--- src/rtl/regfile_pkg.sv ---
// Shared constants and index type for the multi-port register file.
package regfile_pkg;

    localparam int REGFILE_N     = 16;
    localparam int REGFILE_DEPTH = 8;

    typedef logic [$clog2(REGFILE_DEPTH)-1:0] reg_idx_t;

endpackage

--- src/rtl/regfile_entry.sv ---
// One storage word: load-enable register with synchronous active-low reset.
module regfile_entry #(
    parameter int             N         = 16,
    parameter logic [N-1:0]   RESET_VAL = '0
) (
    input  logic         clk,
    input  logic         rst_n,
    input  logic         load,
    input  logic [N-1:0] d,
    output logic [N-1:0] q
);

    always_ff @(posedge clk) begin
        if (!rst_n) begin
            q <= RESET_VAL;
        end else if (load) begin
            q <= d;
        end
    end

endmodule

--- src/rtl/regfile_mp.sv ---
// Parametrised 2-read/1-write register file with per-register busy scoreboard.
// Optional same-cycle write-to-read forwarding is enabled by REGFILE_BYPASS_EN.
module regfile_mp
    import regfile_pkg::*;
#(
    parameter int           N         = REGFILE_N,
    parameter int           DEPTH     = REGFILE_DEPTH,
    parameter logic [N-1:0] RESET_VAL = '0,
    localparam int          AW        = $clog2(DEPTH)
) (
    input  logic          clk,
    input  logic          rst_n,
    input  logic [N-1:0]  data_in,
    input  logic [AW-1:0] writenum,
    input  logic          write,
    input  logic [AW-1:0] readnum_a,
    output logic [N-1:0]  data_out_a,
    output logic          busy_a,
    input  logic [AW-1:0] readnum_b,
    output logic [N-1:0]  data_out_b,
    output logic          busy_b,
    input  logic          rsv,
    input  logic [AW-1:0] rsvnum,
    output logic          rsv_err,
    output logic          any_busy
);

    logic [N-1:0]     regs [DEPTH];
    logic [DEPTH-1:0] busy;
    logic [DEPTH-1:0] busy_next;
    logic             rsv_err_next;

    for (genvar i = 0; i < DEPTH; i++) begin : g_entry
        regfile_entry #(
            .N         (N),
            .RESET_VAL (RESET_VAL)
        ) u_entry (
            .clk   (clk),
            .rst_n (rst_n),
            .load  (write && (writenum == AW'(i))),
            .d     (data_in),
            .q     (regs[i])
        );
    end

    // A write releases its destination; a reserve in the same cycle re-claims it,
    // so the reserve is only an error when the register stays held.
    always_comb begin
        busy_next = busy;
        if (write) begin
            busy_next[writenum] = 1'b0;
        end
        if (rsv) begin
            busy_next[rsvnum] = 1'b1;
        end
        rsv_err_next = rsv && busy[rsvnum] && !(write && (writenum == rsvnum));
    end

    always_ff @(posedge clk) begin
        if (!rst_n) begin
            busy    <= '0;
            rsv_err <= 1'b0;
        end else begin
            busy    <= busy_next;
            rsv_err <= rsv_err_next;
        end
    end

    assign any_busy = |busy;

`ifdef REGFILE_BYPASS_EN
    logic fwd_a;
    logic fwd_b;

    assign fwd_a = write && (writenum == readnum_a);
    assign fwd_b = write && (writenum == readnum_b);

    // Forwarded ports show the post-edge view of both data and busy.
    always_comb begin
        data_out_a = fwd_a ? data_in : regs[readnum_a];
        data_out_b = fwd_b ? data_in : regs[readnum_b];
        busy_a     = fwd_a ? (rsv && (rsvnum == readnum_a)) : busy[readnum_a];
        busy_b     = fwd_b ? (rsv && (rsvnum == readnum_b)) : busy[readnum_b];
    end
`else
    always_comb begin
        data_out_a = regs[readnum_a];
        data_out_b = regs[readnum_b];
        busy_a     = busy[readnum_a];
        busy_b     = busy[readnum_b];
    end
`endif

endmodule
--- config.mk ---
export PLATFORM = ihp-sg13g2
export DESIGN_NAME = regfile_mp
export DESIGN_NICKNAME = d
export VERILOG_FILES = /design/src/rtl/regfile_pkg.sv /design/src/rtl/regfile_entry.sv /design/src/rtl/regfile_mp.sv
export SDC_FILE = /design/constraint.sdc
export NUM_CORES = 1
export LEC_CHECK = 0
export BUFFER_PORTS_ARGS = -buffer_cell sg13g2_buf_2
export CELL_PAD_IN_SITES_DETAIL_PLACEMENT = 1
export CELL_PAD_IN_SITES_GLOBAL_PLACEMENT = 2
export CORE_AREA = 25 25 215 218
export DETAILED_ROUTE_END_ITERATION = 6
export DIE_AREA = 0 0 240 243
export PLACE_DENSITY_LB_ADDON = 0.1
export SYNTH_ARGS = -nofsm -noshare
export SYNTH_HDL_FRONTEND = slang
export SYNTH_SLANG_ARGS = --single-unit
--- constraint.sdc ---
create_clock -name clk -period 0.9 [get_ports clk]
set_input_delay 0 -clock clk [delete_from_list [all_inputs] [get_ports clk]]
set_output_delay 0 -clock clk [all_outputs]
set_load 0.005 [all_outputs]
## Word-level counts from Yosys, hierarchy flattened

Index checks and enable logic that the tools add are counted.

| cells by class | value |
|---|---|
| reductions and logical operators | 16 |
| equal/unequal tests | 8 |
| bitwise operators | 5 |
| $add $sub $neg | 0 |
| magnitude comparators | 8 |
| multiplexer cells | 18 |
| shift-type cells | 0 |
| multipliers | 0 |
| divide/modulo/power cells | 0 |

Operators by type and width:

| cell | count |
|---|---|
| $bmux 16 s3 | 2 |
| $mux 16 | 4 |
| $lt 3x4->1 const B | 4 |
| $mux 8 | 2 |
| $logic_and 1x1->1 | 13 |
| $eq 3x3->1 const B | 4 |
| $bmux 1 s3 | 3 |
| $and 8x8->8 | 1 |
| $ge 4x4->1 const B | 2 |
| $not 3->4 | 2 |
| $not 8->8 | 1 |
| $or 8x8->8 | 1 |
| $reduce_or 8->1 | 1 |
| $demux 1 s3 | 2 |
| $eq 3x2->1 const B | 2 |
| $ge 3x1->1 const B | 2 |
| $mux 1 | 5 |
| $eq 3x1->1 const B | 1 |
| $eq 3x3->1 | 1 |
| $logic_not 3->1 | 1 |
| $logic_not 1->1 | 1 |

| storage, ports and cells | value |
|---|---|
| input bits | 32 |
| register bits after elaboration | 137 |
| bits in latches | 0 |
| memories | 0 |
| logic and storage cells | 65 |
| ROM bits | 0 |
| bits in writable memories | 0 |

## Depth between registers and ports, before layout

Gate-level depths: netlist of the first run.

| depth | value |
|---|---|
| depth after elaboration | 9 |
| depth in mapped cells | 7 |
| mapped depth without buffers | 3 |

## By module

A second synthesis of the first run with hierarchy kept.

| second synthesis, totals | value |
|---|---|
| cell total of the unflattened synthesis | 612 |
| area total of the unflattened synthesis | 15,547.6 µm² |

Modules (own cells, without submodules):

| module | seq. area each (µm²) | cells an instance | area each (µm²) | times used |
|---|---|---|---|---|
| regfile_entry | 783.8 | 52 | 1,335.4 | 8 |
| regfile_mp | 440.9 | 196 | 4,864.4 | 1 |

## Least setup slack after synthesis of the first run

No wires, ideal clock.

| timing | value |
|---|---|
| kind | input to register |
| from | input port writenum[0] |
| to | register g_entry[6].u_entry.q[0] |
| path buffers | 4 |
| setup slack | 242 ps |
| stages on the path | 7 |
| setup time | 126 ps |
| data arrival time | 532 ps |
| cell sequence | buf_8 nand2b_1 buf_4 buf_16 buf_16 o21ai_1 a21oi_1 |

| between the ends | value |
|---|---|
| longest elaborated chain between the ends | 2 |

Ends and longest elaborated chain:

| what | RTL line | text |
|---|---|---|
| start, declared | regfile_mp.sv:14 | `input logic [AW-1:0] writenum,` |
| $eq 3x3->1 | regfile_mp.sv:40 | `.load (write && (writenum == AW'(i))),` |
| $logic_and 1x1->1 | regfile_mp.sv:40 |  |
| end signal, assigned | regfile_entry.sv:15 | `q <= RESET_VAL;` |
| end signal, assigned | regfile_entry.sv:17 | `q <= d;` |
| end, declared | regfile_entry.sv:10 | `output logic [N-1:0] q` |

No other way between the ends.
A chain may end at the register's enable or synchronous reset.

## Worst setup path after layout of the first run

| timing | value |
|---|---|
| from | register g_entry[7].u_entry.q[10] |
| to | output port data_out_b[10] |

| between the ends | value |
|---|---|
| longest elaborated chain between the ends | 3 |

Ends and longest elaborated chain:

| what | RTL line | text |
|---|---|---|
| start, declared | regfile_entry.sv:10 |  |
| start signal, assigned | regfile_entry.sv:15 |  |
| start signal, assigned | regfile_entry.sv:17 |  |
| $bmux 16 s3 | regfile_mp.sv:88 | `data_out_b = regs[readnum_b];` |
| $mux 16 (not written as such) (2 in series) | regfile_mp.sv:88 |  |
| end, declared | regfile_mp.sv:20 | `output logic [N-1:0] data_out_b,` |

No other way between the ends. The select of a mux whose other input is x is not followed.

==> results of run 1 <==
[area by class of cell]
cell class | instances | area, sq um | area share
sequential | 137 | 6870 | 0.345
clock buffer | 49 | 1500 | 0.0755
tie | 137 | 994 | 0.0499
timing repair buffer | 278 | 3240 | 0.162
clock inverter | 9 | 49.0 | 0.00246
multi-input combinational | 543 | 7270 | 0.365
inverter | 1 | 5.44 | 0.000273
[stage by stage]
stage | utilization | total power [mW] | setup WS, ps | hold slack [ps] | std cells
6_report | 0.558 | 17.9 | -144 | 20.5 | 1154
5_1_grt | 0.558 | 18.3 | -188 | 35.1 | 1154
4_1_cts | 0.554 | 17.9 | -160 | 3.16 | 1141
3_5_place_dp | 0.492 | 10.2 | -56.5 | 226 | 1044
3_3_place_gp | 0.492 | 10.1 | -30.7 | 225 | 1044
2_1_floorplan | - | 9.68 | 242 | 109 | 934
[Yosys cell counts]
library cell  instances
mux2_1               36
dfrbpq_1            137
and2_1                3
nor2_2                1
tiehi                 1
nor4_1                3
or2_1                 1
nor2b_1               8
nand4_1               2
buf_16                3
nand2_1              23
xnor2_1               3
inv_1                 1
buf_2                17
nor2_1                1
and4_1                1
buf_8                26
nand2b_1              4
mux4_1               69
o21ai_1             120
buf_1                29
a21oi_1             136
buf_4                41
nand3_1             132
[what timing repair did]
action,in CTS,in global routing
hold buffers,24,0
endpoints found under the setup margin,35,36
gates resized for setup,74,21
hold endpoints to repair,137,0
setup buffers,17,13
pin swaps,1,0
[critical path: stages, from the launching register on]
cell	delay (ps)
dfrbpq_2	190
mux4_1	240
mux2_1	150
buf_2	90
[report_power, final]
part | total, mW | internal, mW | switching [mW]
combinational | 1.72 | 0.864 | 0.854
sequential | 8.52 | 8.45 | 0.0693
clock | 7.62 | 5.29 | 2.32
total | 17.9 | 14.6 | 3.25
[registers in the layout (all words and copies together), names as in the netlist]
register           cells
g_entry.u_entry.q    128
busy                   8
rsv_err                1
[cell families after synthesis]
family	after synthesis	share of synthesized area
compound gates	256	0.148
xor+xnor	3	0.00278
buf+inv	117	0.109
flops	137	0.428
mux	105	0.209
other cells	1	0.000463
simple gates	179	0.102
[how the worst max path moves through the flow]
stage	start	endpoint	slack, ps	cells past startpoint
floorplan	writenum[0]	g_entry[6].u_entry.q[0]	240	7
global placement	writenum[2]	g_entry[5].u_entry.q[11]	-30	6
detailed placement	writenum[2]	g_entry[5].u_entry.q[11]	-60	6
CTS	g_entry[7].u_entry.q[10]	data_out_a[10]	-160	3
global route	g_entry[7].u_entry.q[10]	data_out_a[10]	-190	3
finish	g_entry[7].u_entry.q[10]	data_out_b[10]	-140	3
[metal layers]
layer,GRT usage,share of wire
Metal4,0.000226,0.018
Metal2,0.261,0.58
Metal3,0.136,0.40
Metal5,0,0
==> flow_metrics.py, run 1 <==
metrics = {
    "route": {
        "metal3_length_microns": 16900,
        "vias_per_cell": 6.54,
        "drt-total-wl_microns": 42100,
        "vias": 7552,
        "ant_nets": 0,
        "wl_metal2_microns": 24300,
        "drc": 0,
        "wl_metal4_microns": 775,
        "post_drt_wl_per_cell_microns": 36.4,
        "firstDrtPassIters": 4,
        "drt_iter0_markers": 472,
    },
    "floorplanning": {
        "die_height_microns": 243,
        "start_util": 0.439,
        "die_area_sq_um": 58300,
        "core_sq_um": 35700,
        "io_pins": 68,
        "rows": 50,
        "tap_cells": 0,
        "fp.dieW_microns": 240,
    },
    "power": {
        "power_density_nw_per_um2": 896,
        "peakVddDrop_v": 0.0129,
        "p_leak_nw": 1030,
    },
    "global_routing": {
        "grt_overflow": 0,
        "grt_pass1_vias": 8034,
        "antenna_found_initial": 0,
        "grt_max_degree": 17,
        "grt_usage": 0.0956,
        "grt_pass1_wl_microns": 63000,
    },
    "clocking": {
        "clk-insertion-delay-late_ps": 370,
        "cts_buffers": 49,
        "clock_tree.root_cell": "buf_8",
        "cts_tree": "built",
        "numClockSinks": 137,
        "htreeDepth": 5,
        "clk_pin_slew_ps": 30,
        "max-clock-path-buffers": 3,
    },
    "setup_path": {
        "critPathKind": "register to primary output",
        "rrSetupSlack_ps": 180,
        "reg2regPathDepth": 3,
        "worst-endpoint-arrival_ps": 1040,
        "worstReg2RegStart": "busy[2]",
        "start_kind": "register",
        "end_kind": "primary output",
        "worst_ep_required_time_ps": 900,
        "cp_max_fo": 3,
        "regToRegEndpoint": "rsv_err",
    },
    "yosys": {
        "synth_largest_area_cell": "dfrbpq_1",
        "yosysWarnings": 1,
        "seq_area_frac_synth": 0.428,
        "synthCells": 798,
        "syn_avg_cell_area_sq_um": 19.6,
        "ys_ff_latch": 137,
        "syn_area_sq_um": 15700,
        "yosys-top-cells-area": "dfrbpq_1 (43%), mux4_1 (17%), a21oi_1 (7.9%)",
        "yosysTopAreaCellShare": 0.428,
        "synth_cell_types": 24,
    },
    "timing": {
        "relSlewSlack": 0.896,
        "worst_slack_ps": -144,
        "period_share": 1.16,
        "fin_setup_tns_ps": -3050,
        "min_period_ps": 1040,
        "setup_viol": 35,
        "drv_slew": 0,
        "grt_setup_unrepaired": "yes",
        "drv_fanout": 1,
        "max_freq_ghz": 0.958,
        "clock_skew_ps": 2.83,
        "worst_pin_slew_ps": 260,
        "timing.final.hold_violations": 0,
    },
    "finish": {
        "fin_nets": 1179,
        "antenna-diode-count": 0,
        "syn2layout_area_growth_pct": 27.1,
        "final_common_cell": "tiehi",
        "final_cell_mix": "tiehi (137), a21oi_1 (136), nand3_1 (132)",
        "drive_gt1_frac": 0.268,
        "fill_cells": 2284,
        "final_area_sq_um": 19900,
    },
    "run_status": {
        "status": "finished with violations",
        "violations": "fanout limit, setup timing",
    },
    "min_path": {
        "min_to": "g_entry[3].u_entry.q[1]",
        "hp-start": "writenum[2]",
        "min_path_cells": 5,
        "hold_class": "input port to register",
    },
    "flow_run": {
        "cap_violations": 0,
    },
    "place": {
        "gp_congestion": 0.472,
        "post-dp-hpwl_microns": 31200,
        "placedInstanceArea_sq_um": 17600,
        "io_buffers": 67,
    },
}
Power figures use the tool's default switching activity.
==> inputs of run 2 (changes only) <==
--- a/config.mk
+++ b/config.mk
@@ -5,12 +5,12 @@
 export SDC_FILE = /design/constraint.sdc
 export NUM_CORES = 1
 export LEC_CHECK = 0
-export BUFFER_PORTS_ARGS = -buffer_cell sg13g2_buf_2
 export CELL_PAD_IN_SITES_DETAIL_PLACEMENT = 1
 export CELL_PAD_IN_SITES_GLOBAL_PLACEMENT = 2
-export CORE_AREA = 25 25 215 218
+export CORE_AREA = 25 25 213 216
 export DETAILED_ROUTE_END_ITERATION = 6
-export DIE_AREA = 0 0 240 243
+export DIE_AREA = 0 0 238 241
+export DONT_BUFFER_PORTS = 1
 export PLACE_DENSITY_LB_ADDON = 0.1
 export SYNTH_ARGS = -nofsm -noshare
 export SYNTH_HDL_FRONTEND = slang
==> run 2 against run 1 <==
Against the previous run:
- the flow finishes with violations (hold timing, fanout limit, setup timing)
- first-iteration DRC count increased by 11%
- register-to-register slack worse by 100 ps
- hold slack got worse by 26 ps
- power shrank 2.2%
- sequential share of layout area is 1.8 points higher
- critical path type is now input port to register
==> flow_metrics.py, run 2 (synthesized netlist as in run 1, its figures left out) <==
metrics = {
    "setup_path": {
        "worst_ep_required_time_ps": 1140,
        "end_kind": "register",
        "start_kind": "input port",
        "cp_max_fo": 8,
        "critPathKind": "input port to register",
        "worst-endpoint-arrival_ps": 1220,
    },
    "global_routing": {
        "use_metal2": 0.255,
        "grt_max_degree": 35,
        "grt_pass1_vias": 7731,
        "grt_usage": 0.0958,
        "gr-usage-metal4": 0.00151,
        "grt_pass1_wl_microns": 61900,
        "antenna_found_initial": 0,
        "grt_overflow": 0,
        "top_usage_layer": "Metal2",
        "grt_util_metal3": 0.140,
    },
    "floorplanning": {
        "fp.dieW_microns": 238,
        "start_util": 0.443,
        "die_area_sq_um": 57400,
        "tap_cells": 0,
        "rows": 50,
        "io_pins": 68,
        "die_height_microns": 241,
        "core_sq_um": 35400,
    },
    "finish": {
        "antenna-diode-count": 0,
        "final_cell_mix": "tiehi (137), a21oi_1 (136), nand3_1 (132)",
        "syn2layout_area_growth_pct": 20.5,
        "largest_register": "g_entry.u_entry.q",
        "drive_gt1_frac": 0.201,
        "stdcell_count": 1077,
        "final_common_cell": "tiehi",
        "fin_nets": 1102,
        "largest_register_ffs": 128,
        "reg.largest.list": "g_entry.u_entry.q (128), busy (8), rsv_err (1)",
    },
    "timing": {
        "drv_slew": 0,
        "drv_fanout": 1,
        "setup_viol": 32,
        "clock_skew_ps": 1.32,
        "timing.final.hold_violations": 3,
        "worst_pin_slew_ps": 265,
        "period_share": 1.09,
        "hold_ws_ps": -5.35,
        "relSlewSlack": 0.894,
        "grt_setup_unrepaired": "yes",
        "min_period_ps": 977,
        "max_freq_ghz": 1.02,
        "worst_slack_ps": -77.1,
    },
    "min_path": {
        "hold_class": "input port to register",
    },
    "clocking": {
        "numClockSinks": 137,
        "max-clock-path-buffers": 3,
        "clk_pin_slew_ps": 30,
        "cts_tree": "built",
        "cts_buffers": 49,
        "clock_tree.root_cell": "buf_8",
        "htreeDepth": 5,
        "clk-insertion-delay-late_ps": 370,
    },
    "route": {
        "drt-total-wl_microns": 41900,
        "vias_per_cell": 6.79,
        "drt_iter0_markers": 526,
        "ant_nets": 0,
        "post_drt_wl_per_cell_microns": 38.9,
        "firstDrtPassIters": 4,
        "vias": 7314,
        "drc": 0,
    },
    "run_status": {
        "status": "finished with violations",
        "violations": "hold timing, fanout limit, setup timing",
    },
    "place": {
        "place_inst": 949,
        "post-dp-hpwl_microns": 28700,
        "io_buffers": 0,
        "gp_congestion": 0.435,
    },
    "power": {
        "power_mw": 17.5,
        "power_density_nw_per_um2": 924,
        "p_leak_nw": 1060,
        "peakVddDrop_v": 0.0102,
    },
    "flow_run": {
        "cap_violations": 0,
    },
}
==> run 2: changes by cell type in the layout (fill, tap and decap cells not counted), moves of 8 or more <==
cell | previous run | this run
dfrbpq_2 | 87 | 79
buf_2 | 99 | 35
dfrbpq_1 | 50 | 58
buf_1 | 87 | 100
dlygate4sd3_1 | 24 | 40
mux2_2 | 2 | 23
mux2_1 | 34 | 13
buf_8 | 66 | 44
buf_4 | 34 | 14
==> run 2: final timing paths <==
path | startpoint | endpoint | slack [ps] | depth (start not counted)
worst min-delay path | writenum[1] | busy[6] | -5 | 4
worst max register to register | g_entry[2].u_entry.q[15] | g_entry[2].u_entry.q[15] | 80 | 3
worst max-delay path | rsvnum[0] | busy[6] | -80 | 5
worst min register to register | g_entry[4].u_entry.q[7] | g_entry[4].u_entry.q[7] | 310 | 2
==> run 2: final cells by class <==
class,count,area [sq um]
Clock buffer,49,1500
Clock inverter,9,49.0
Fill cell,2254,16500
Inverter,1,7.26
Multi-Input combinational cell,543,7320
Sequential cell,137,6850
Tie cell,137,994
Timing Repair Buffer,201,2170
==> run 2: critical path: stages <==
cell	delay (ps)
dlygate4sd3_1	510
nor2b_2	150
nand3_1	100
dlygate4sd3_1	400
a21oi_1	60
==> run 2: layer usage <==
metal | share of wire | routed length (microns)
Metal5 | 0 | 0
Metal2 | 0.56 | 23300
Metal4 | 0.033 | 1380
Metal3 | 0.41 | 17200
==> run 2: power by group <==
part	total [mW]	switching [mW]	internal, mW
registers	8.51	0.0674	8.45
logic	1.37	0.652	0.715
clock network	7.59	2.29	5.29
total	17.5	3.01	14.5
==> run 2: stage by stage <==
stage / TNS [ps] / area, sq um / worst slack, ps / utilization
finish: -908 / 18900 / -77.1 / 0.534
CTS: -1940 / 18800 / -87.2 / 0.532
detailed placement: 0 / 16200 / 49.2 / 0.459
global route: -3040 / 18900 / -124 / 0.534
global placement: 0 / 16200 / 97.5 / 0.459
floorplan: 0 / 16700 / 242 / -
==> run 2: repair_timing <==
action                     in CTS  in global routing
setup endpoints to repair      35                 38
setup buffers                  21                  8
resized for setup              90                 19
hold endpoints to repair      137                  7
hold buffers                   42                  1
pin swaps                       1                  2
==> inputs of run 3 (changes only) <==
--- a/config.mk
+++ b/config.mk
@@ -11,6 +11,7 @@
 export DETAILED_ROUTE_END_ITERATION = 6
 export DIE_AREA = 0 0 238 241
 export DONT_BUFFER_PORTS = 1
+export MAX_ROUTING_LAYER = Metal4
 export PLACE_DENSITY_LB_ADDON = 0.1
 export SYNTH_ARGS = -nofsm -noshare
 export SYNTH_HDL_FRONTEND = slang
==> run 3 against run 2 <==
Against the previous run:
- the run still ends with hold timing, fanout limit, setup timing unresolved
- clock skew is essentially flat
- maximum frequency shrank 0.65%
- sequential power is essentially flat
- sequential share of layout area is essentially flat
- largest power group unchanged
==> flow_metrics.py, run 3 (synthesized netlist as in run 1, its figures left out) <==
metrics = {
    "floorplanning": {
        "core_sq_um": 35400,
        "rows": 50,
        "io_pins": 68,
        "die_height_microns": 241,
        "tap_cells": 0,
        "die_area_sq_um": 57400,
        "start_util": 0.443,
        "fp.dieW_microns": 238,
    },
    "clocking": {
        "cts_buffers": 49,
        "numClockSinks": 137,
        "max-clock-path-buffers": 3,
        "clock_tree.root_cell": "buf_8",
        "clk-insertion-delay-late_ps": 370,
        "clk_pin_slew_ps": 30,
        "htreeDepth": 5,
        "cts_tree": "built",
    },
    "global_routing": {
        "grt_pass1_wl_microns": 61900,
        "grt_usage": 0.133,
        "grt_overflow": 0,
        "grt_pass1_vias": 7796,
        "grt_max_degree": 35,
        "antenna_found_initial": 0,
    },
    "setup_path": {
        "crit_path_frequent_cell": "dlygate4sd3_1",
        "rrSetupSlack_ps": 80,
        "end_kind": "register",
        "crit_buf_inv": 2,
        "crit_path_max_incr_delay_ps": 510,
        "critPathTopFamily": "buffers and inverters",
        "worst-endpoint-arrival_ps": 1230,
        "start_kind": "input port",
        "regToRegEndpoint": "g_entry[2].u_entry.q[15]",
        "worst_ep_required_time_ps": 1150,
        "worstReg2RegStart": "g_entry[2].u_entry.q[15]",
        "critPathKind": "input port to register",
        "crit_chain": "dlygate4sd3_1, nor2b_2, nand3_1, dlygate4sd3_1, a21oi_1",
        "reg2regPathDepth": 3,
        "cp_slowest_cell": "dlygate4sd3_1",
        "cp_max_fo": 8,
    },
    "min_path": {
        "min_to": "busy[6]",
        "min_path_cells": 4,
        "hp-start": "writenum[1]",
        "hold_class": "input port to register",
    },
    "finish": {
        "multiInputGateArea_sq_um": 7320,
        "stdcell_count": 1077,
        "fill_cells": 2253,
        "reg.largest.list": "g_entry.u_entry.q (128), busy (8), rsv_err (1)",
        "drive_gt1_frac": 0.202,
        "largest_register_ffs": 128,
        "antenna-diode-count": 0,
        "final_common_cell": "tiehi",
        "largest_register": "g_entry.u_entry.q",
        "final_cell_mix": "tiehi (137), a21oi_1 (136), nand3_1 (132)",
        "fin_util": 0.534,
        "syn2layout_area_growth_pct": 20.6,
        "seq_area_sq_um": 6860,
        "fin_nets": 1102,
    },
    "power": {
        "peakVddDrop_v": 0.0102,
        "power_density_nw_per_um2": 925,
        "p_leak_nw": 1060,
    },
    "timing": {
        "period_share": 1.09,
        "timing.final.hold_violations": 1,
        "relSlewSlack": 0.894,
        "min_period_ps": 984,
        "max_freq_ghz": 1.02,
        "hold_ws_ps": -1.61,
        "drv_fanout": 1,
        "setup_viol": 33,
        "worst_slack_ps": -83.5,
        "drv_slew": 0,
        "grt_setup_unrepaired": "yes",
        "worst_pin_slew_ps": 266,
        "clock_skew_ps": 1.01,
    },
    "route": {
        "vias": 7310,
        "drt_iter0_markers": 522,
        "drc": 0,
        "firstDrtPassIters": 5,
        "post_drt_wl_per_cell_microns": 38.9,
        "drt-total-wl_microns": 41900,
        "ant_nets": 0,
        "vias_per_cell": 6.79,
    },
    "flow_run": {
        "cap_violations": 0,
    },
    "place": {
        "place_worst_setup_slack_ps": 49.2,
        "post-dp-hpwl_microns": 28700,
        "io_buffers": 0,
        "place_inst": 949,
        "gp_congestion": 0.529,
    },
    "run_status": {
        "status": "finished with violations",
        "violations": "hold timing, fanout limit, setup timing",
    },
}
## run 3: cell count changes in the layout (fill, tap and decap cells not counted)
cell,previous run,this run
dfrbpq_1,58,57
dfrbpq_2,79,80
## run 3: worst max-delay path by stage
stage | startpoint | to | slack [ps] | depth (start not counted)
6_report | rsvnum[0] | busy[6] | -80 | 5
3_5_place_dp | writenum[1] | g_entry[0].u_entry.q[9] | 50 | 5
2_1_floorplan | writenum[0] | g_entry[6].u_entry.q[0] | 240 | 7
4_1_cts | g_entry[1].u_entry.q[0] | data_out_a[0] | -90 | 2
3_3_place_gp | writenum[1] | g_entry[1].u_entry.q[9] | 100 | 5
5_1_grt | g_entry[1].u_entry.q[0] | data_out_a[0] | -120 | 2
## run 3: final cells by class
class,count,area share
Inverter,1,0.000384
Multi-Input combinational cell,543,0.387
Sequential cell,137,0.363
Timing Repair Buffer,201,0.115
Clock buffer,49,0.0796
Tie cell,137,0.0526
Clock inverter,9,0.00259
## run 3: tightest hold or removal path, cell delays in order
cell and delay (ps):
nand2_1 60, buf_8 110, o21ai_1 60, a21oi_1 70
## run 3: routing by layer
| metal | global-route usage | wire length [microns] |
|---|---|---|
| Metal2 | 0.253 | 23300 |
| Metal3 | 0.140 | 17400 |
| Metal4 | 0.00219 | 1190 |
| Metal5 | - | 0 |
## run 3: stage by stage
step                cell area [sq um]  setup TNS, ps  power [mW]
floorplan                       16700              0        9.68
global placement                16200              0        9.69
detailed placement              16200              0        9.71
global route                    18900          -3030        18.0
CTS                             18800          -1940        17.5
finish                          18900           -898        17.5
## run 3: what timing repair did
item	in CTS	in global routing
setup endpoints to repair	35	38
hold endpoints to repair	137	7
cloned	0	0
resized for setup	90	20
setup buffers	21	8
pin swaps	1	2
hold buffers	42	1
## run 3: report_power, final
part	total (mW)	internal, mW	switching (mW)
registers	8.51	8.45	0.0667
logic	1.37	0.714	0.656
clock network	7.59	5.29	2.30
